## config.mk

```make
export PLATFORM = asap7
export DESIGN_NAME = alu_result_queue_flat
export DESIGN_NICKNAME = d
export VERILOG_FILES = /design/src/rtl/alu_result_queue_if.sv /design/src/rtl/alu_result_queue.sv /design/src/flat_wrapper.sv
export SDC_FILE = /design/constraint.sdc
export NUM_CORES = 1
export LEC_CHECK = 0
export BUFFER_PORTS_ARGS = -buffer_cell BUFx2_ASAP7_75t_R
export CAP_MARGIN = 40
export CORE_MARGIN = 1.5
export CORE_UTILIZATION = 45
export CORNER = TC
export CTS_CLUSTER_DIAMETER = 50
export DETAILED_ROUTE_END_ITERATION = 8
export PLACE_DENSITY = 0.65
export SKIP_LAST_GASP = 1
export SYNTH_ARGS = -nofsm -noshare
export SYNTH_HDL_FRONTEND = slang
export SYNTH_SLANG_ARGS = --single-unit
```

## constraint.sdc

```tcl
# times in ps, capacitances in fF
create_clock -name clk -period 730 [get_ports clk]
set_input_delay 219 -clock clk [delete_from_list [all_inputs] [get_ports clk]]
set_output_delay 219 -clock clk [all_outputs]
set_load 0.5 [all_outputs]
```

## src/rtl/alu_result_queue_if.sv

```systemverilog
// Handshake bundle between the ALU producer, the result queue and the
// write-back/display consumer. The queue takes the slave view; the block
// that feeds results and accepts them takes the master view.
interface alu_result_queue_if #(
  parameter int WIDTH = 20,
  parameter int PTR_W = 2
);
  logic             inValid;
  logic [WIDTH-1:0] inResult;
  logic [1:0]       inSelect;
  logic             inReady;
  logic             outValid;
  logic             outReady;
  logic [WIDTH-1:0] outResult;
  logic [1:0]       outSelect;
  logic             outZero;
  logic             outNegative;
  logic [PTR_W:0]   count;

  modport master (
    output inValid, inResult, inSelect, outReady,
    input  inReady, outValid, outResult, outSelect, outZero, outNegative, count
  );

  modport slave (
    input  inValid, inResult, inSelect, outReady,
    output inReady, outValid, outResult, outSelect, outZero, outNegative, count
  );
endinterface

```

## src/rtl/alu_result_queue.sv

```systemverilog
// Circular FIFO that buffers 20-bit ALU results with their aluSelect code
// and presents them to a consumer over valid/ready. Zero/negative flags
// are derived from the head entry, not stored.
// Optional macro ALU_RESULT_BYPASS_EN: when the queue is empty, an incoming
// result is forwarded combinationally and, if taken that cycle, never stored.
module alu_result_queue #(
  parameter int WIDTH = 20,
  parameter int DEPTH = 4,
  parameter int PTR_W = 2
) (
  input  logic             clk,
  input  logic             reset,
  alu_result_queue_if.slave q
);

  typedef struct packed {
    logic [1:0]       sel;
    logic [WIDTH-1:0] result;
  } entry_t;

  localparam logic [PTR_W:0] FULL_CNT = (PTR_W+1)'(DEPTH);

  entry_t         mem_q [DEPTH];
  logic [PTR_W-1:0] wr_ptr_q, wr_ptr_d;
  logic [PTR_W-1:0] rd_ptr_q, rd_ptr_d;
  logic [PTR_W:0]   count_q, count_d;

  logic   full, empty;
  logic   push_fire, pop_fire;
  logic   bypass_take;
  entry_t in_entry, head, out_entry;

  assign full     = (count_q == FULL_CNT);
  assign empty    = (count_q == '0);
  assign in_entry = '{sel: q.inSelect, result: q.inResult};
  assign head     = mem_q[rd_ptr_q];

`ifdef ALU_RESULT_BYPASS_EN
  // Empty queue forwards the producer straight to the consumer.
  assign bypass_take = empty && q.inValid && q.outReady;
  assign out_entry   = (empty && q.inValid) ? in_entry : head;
  assign q.outValid  = !empty || q.inValid;
`else
  assign bypass_take = 1'b0;
  assign out_entry   = head;
  assign q.outValid  = !empty;
`endif

  // A transaction completed through the bypass must not also be stored.
  assign push_fire = q.inValid && !full && !bypass_take;
  assign pop_fire  = !empty && q.outReady;

  assign q.inReady     = !full;
  assign q.outResult   = out_entry.result;
  assign q.outSelect   = out_entry.sel;
  assign q.outZero     = (out_entry.result == '0);
  assign q.outNegative = out_entry.result[WIDTH-1];
  assign q.count       = count_q;

  // Next-state for pointers and occupancy.
  always_comb begin
    // NOTE: every output gets a default first so no path leaves it unassigned (no latch).
    wr_ptr_d = wr_ptr_q;
    rd_ptr_d = rd_ptr_q;
    count_d  = count_q;
    if (push_fire) wr_ptr_d = wr_ptr_q + 1'b1;
    if (pop_fire)  rd_ptr_d = rd_ptr_q + 1'b1;
    case ({push_fire, pop_fire})
      2'b10:   count_d = count_q + 1'b1;
      2'b01:   count_d = count_q - 1'b1;
      default: count_d = count_q;
    endcase
  end

  // Pointer and occupancy registers; reset may land mid-operation.
  always_ff @(posedge clk or posedge reset) begin
    if (reset) begin
      // NOTE: non-blocking assignments so all registers update from pre-edge values.
      wr_ptr_q <= '0;
      rd_ptr_q <= '0;
      count_q  <= '0;
    end else begin
      wr_ptr_q <= wr_ptr_d;
      rd_ptr_q <= rd_ptr_d;
      count_q  <= count_d;
    end
  end

  // Entry storage, written at the write pointer on a push.
  always_ff @(posedge clk) begin
    // NOTE: storage is deliberately not reset; occupancy alone defines which entries are live.
    if (push_fire) mem_q[wr_ptr_q] <= in_entry;
  end

endmodule

```

## src/flat_wrapper.sv

```systemverilog
// flat-port wrapper written by rule: the top's interface ports become plain ports
module alu_result_queue_flat 
#(
  parameter int WIDTH = 20,
  parameter int DEPTH = 4,
  parameter int PTR_W = 2
)
  (clk, reset, q_inValid, q_inResult, q_inSelect, q_outReady, q_inReady, q_outValid, q_outResult, q_outSelect, q_outZero, q_outNegative, q_count);
  alu_result_queue_if #(.WIDTH(WIDTH), .PTR_W(PTR_W)) q_i ();
  input  logic clk;
  input  logic reset;
  input wire logic [$bits(q_i.inValid)-1:0] q_inValid;
  input wire logic [$bits(q_i.inResult)-1:0] q_inResult;
  input wire logic [$bits(q_i.inSelect)-1:0] q_inSelect;
  input wire logic [$bits(q_i.outReady)-1:0] q_outReady;
  output wire logic [$bits(q_i.inReady)-1:0] q_inReady;
  output wire logic [$bits(q_i.outValid)-1:0] q_outValid;
  output wire logic [$bits(q_i.outResult)-1:0] q_outResult;
  output wire logic [$bits(q_i.outSelect)-1:0] q_outSelect;
  output wire logic [$bits(q_i.outZero)-1:0] q_outZero;
  output wire logic [$bits(q_i.outNegative)-1:0] q_outNegative;
  output wire logic [$bits(q_i.count)-1:0] q_count;
  assign q_i.inValid = q_inValid;
  assign q_i.inResult = q_inResult;
  assign q_i.inSelect = q_inSelect;
  assign q_i.outReady = q_outReady;
  assign q_inReady = q_i.inReady;
  assign q_outValid = q_i.outValid;
  assign q_outResult = q_i.outResult;
  assign q_outSelect = q_i.outSelect;
  assign q_outZero = q_i.outZero;
  assign q_outNegative = q_i.outNegative;
  assign q_count = q_i.count;
  alu_result_queue #(.WIDTH(WIDTH), .DEPTH(DEPTH), .PTR_W(PTR_W)) u_core (.clk(clk), .reset(reset), .q(q_i));
endmodule
```

==> results.toml <==
[sta]
hold_ws_ps = 68.5
slew_headroom_pct = 35.1
fin_tns_setup_ps = 0
fin_worst_skew_ps = 4.40
finalHoldViolations = 0
finalWorstSetupSlack_ps = 98.9
drv_slew = 0
clock.fmax_mhz = 1580
finalCritPeriodShare_pct = 86.4
period_needed_ps = 631
setup_viol = 0
rsz0062_at_grt = "false"
worstMarginPinSlew_ps = 208

[global_routing]
grt_max_degree = 59
grt_usage_pct = 6.12
grt_pass1_wl_mm = 1.78
grt_pass1_vias = 3752
overflow = 0

[setup_path]
crit_type = "register to primary output"
cp_cell_sequence = "BUFx3 > NAND2x1 > OA211x2 > OR4x1 > OR5x1 > NOR3x1 > BUFx2"
end_kind = "primary output"
path_delay_family = "simple AND/OR/NAND/NOR gates"
required_ps = 511
cp_num_buf_inv = 2
startpoint_type = "register"
slowest_delay_ps = 69
worstPathArrival_ps = 412
cp_max_fo = 58
cpMaxStageDelayCell = "BUFx3"

[cells_and_area]
nets = 574
n_antenna_cell = 0
finalCoreUtilization_pct = 50.6
drive_gt1_share_pct = 24.5
areaGrowthSynthToFinish_pct = 8.84

[drt]
wl_m2_um = 467
wire_per_inst_um = 1.73
antenna_left = 0
dr_wl_m3_um = 503
drt-initial-drc-count = 69
vias = 4117
vias_per_cell = 6.45
postRouteWirelength_mm = 1.10
dr.pass1.iters = 3
routed-wl-m4_um = 90
drc = 0

[place]
pre_cts_slack_ps = 180
routabilityCongestion = 0.501
hpwl_um = 733
portBuffers = 54

[die]
die_w_um = 14.9
die_h_um = 14.9
start_util_pct = 46.5
coreArea_um2 = 138
die_area_um2 = 223
fp-row-count = 43
io_pins = 55

[power]
max-vdd-ir-drop_uv = 3160
swShare_pct = 34.1
p_leak_nw = 51.9
power_frac_comb_pct = 48.4
p_per_area_mw_per_mm2 = 12700
seq_power_share_pct = 40.9
power_frac_clock_pct = 10.7
p_switching_mw = 0.301
p_int_mw = 0.582

[cts]
cts_max_path_buffers = 2
cts.clk_slew.worst_paths_ps = 25
ctsHoldBuffers = 0
cts_buffers = 9
root_buffer = "BUFx4"
worstSkewPairLatency_ps = 66
postCtsSetupBuffers = 0
postCtsResizedCells = 0
htree_levels = 3
cts_tree = "built"
clock_sinks = 95

[job]
cap_viol_max_count = 0

[yosys]
synth_warnings = 1
syn_inst = 506
synth-seq-cells = 95
synthDistinctLibCells = 23
ys_seq_area_share_pct = 44.2
synth.avg_cell_area_um2 = 0.127
netlist_area_um2 = 64.1

[outcome]
status = "completed"

[hold_path]
hold_class = "register to register"
## final timing paths
kind / start / to / slack (ps) / depth (start not counted)
worst max-delay path: u_core.rd_ptr_q[0] / q_outZero / 99 / 7
worst min-delay path: u_core.mem_q[1][18] / u_core.mem_q[1][18] / 69 / 2
worst max register to register: u_core.q.count[0] / u_core.mem_q[0][4] / 356 / 6
worst min register to register: u_core.mem_q[1][18] / u_core.mem_q[1][18] / 69 / 2
max in group asynchronous: reset / u_core.rd_ptr_q[0] / 548 / 2
min in group asynchronous: reset / u_core.q.count[1] / 161 / 2
## tightest hold or removal path: stages (launching register included)
cell and delay, ps:
DFFHQNx1 51, INVx1 10, OA21x2 24
## logic make-up (layout without fill, tap and decap cells)
family / after synthesis / in the layout / synth area share [%]
other cells: 1 / 7 / 0.0682
xor+xnor: 7 / 7 / 1.75
flops: 95 / 95 / 44.2
buf+inv: 89 / 129 / 8.94
compound gates: 146 / 146 / 21.6
simple gates: 168 / 168 / 23.4
## sequential cells by signal, indices dropped and copies added (netlist names)
signal           flops
u_core.mem_q        88
u_core.wr_ptr_q      2
u_core.rd_ptr_q      2
u_core.q.count       3
## final cells by class
type | instances | area [um2]
timing repair buffer | 59 | 4.37
sequential | 95 | 28.3
multi-input combinational | 321 | 30.0
inverter | 55 | 2.41
tie | 7 | 0.306
clock inverter | 2 | 0.146
clock buffer | 13 | 1.71
fill | 743 | 68.1
tap | 86 | 2.51
## power by group through the flow
stage	registers, mW	clock network (mW)	logic [mW]
4_1_cts	0.362	0.0964	0.432
5_1_grt	0.367	0.101	0.453
6_report	0.362	0.0944	0.427
2_1_floorplan	0.363	0	0.379
3_3_place_gp	0.369	0	0.427
3_5_place_dp	0.369	0	0.430
## cells in the final DEF, fill, tap and decap left out, drive strengths merged
cell and instances:
AND2 3, AND3 2, AO21 108, AO221 1
BUF 72, DFFASRHQN 7, DFFHQN 88, INV 57
NAND2 37, NAND3 1, NOR2 97, NOR3 1
OA21 2, OA211 35, OR2 14, OR3 3
OR4 7, OR5 3, TIEHI 7, XNOR2 5
XOR2 2
## per-stage QoR
| step | power, mW | std cells | area (um2) |
|---|---|---|---|
| after floorplan | 0.741 | 512 | 64.4 |
| after global placement | 0.796 | 623 | 67.9 |
| after detailed placement | 0.799 | 623 | 67.9 |
| after CTS | 0.891 | 638 | 69.8 |
| after global routing | 0.921 | 638 | 69.8 |
| final | 0.883 | 638 | 69.8 |
## cell usage after synthesis
| cell type | instances | area (um2) |
|---|---|---|
| OA211x2 | 35 | 4.08 |
| AND2x2 | 3 | 0.262 |
| BUFx12f | 4 | 1.05 |
| NAND2x1 | 37 | 3.24 |
| OR2x2 | 14 | 1.22 |
| BUFx2 | 24 | 1.75 |
| OA21x2 | 2 | 0.204 |
| NOR3x1 | 1 | 0.160 |
| XNOR2x2 | 5 | 0.802 |
| NAND3x1 | 1 | 0.160 |
| BUFx3 | 6 | 0.525 |
| TIEHIx1 | 1 | 0.0437 |
| OR3x1 | 3 | 0.262 |
| OR5x1 | 3 | 0.350 |
| DFFASRHQNx1 | 7 | 2.65 |
| XOR2x2 | 2 | 0.321 |
| INVx1 | 55 | 2.41 |
| AND3x1 | 2 | 0.175 |
| AO21x1 | 108 | 9.45 |
| NOR2x1 | 97 | 8.49 |
| AO221x1 | 1 | 0.146 |
| OR4x1 | 7 | 0.714 |
| DFFHQNx1 | 88 | 25.7 |
## routing by layer
layer | share of wire (%) | vias to the layer above | track usage, %
M1 | - | 1720 | -
M2 | 42 | 2175 | 13.5
M3 | 46 | 184 | 11.5
M4 | 8.2 | 38 | 2.90
M5 | 3.7 | 0 | 2.21
M6 | 0 | 0 | 0
M7 | 0 | - | 0
No activity file was read; power rests on OpenSTA's default activity.
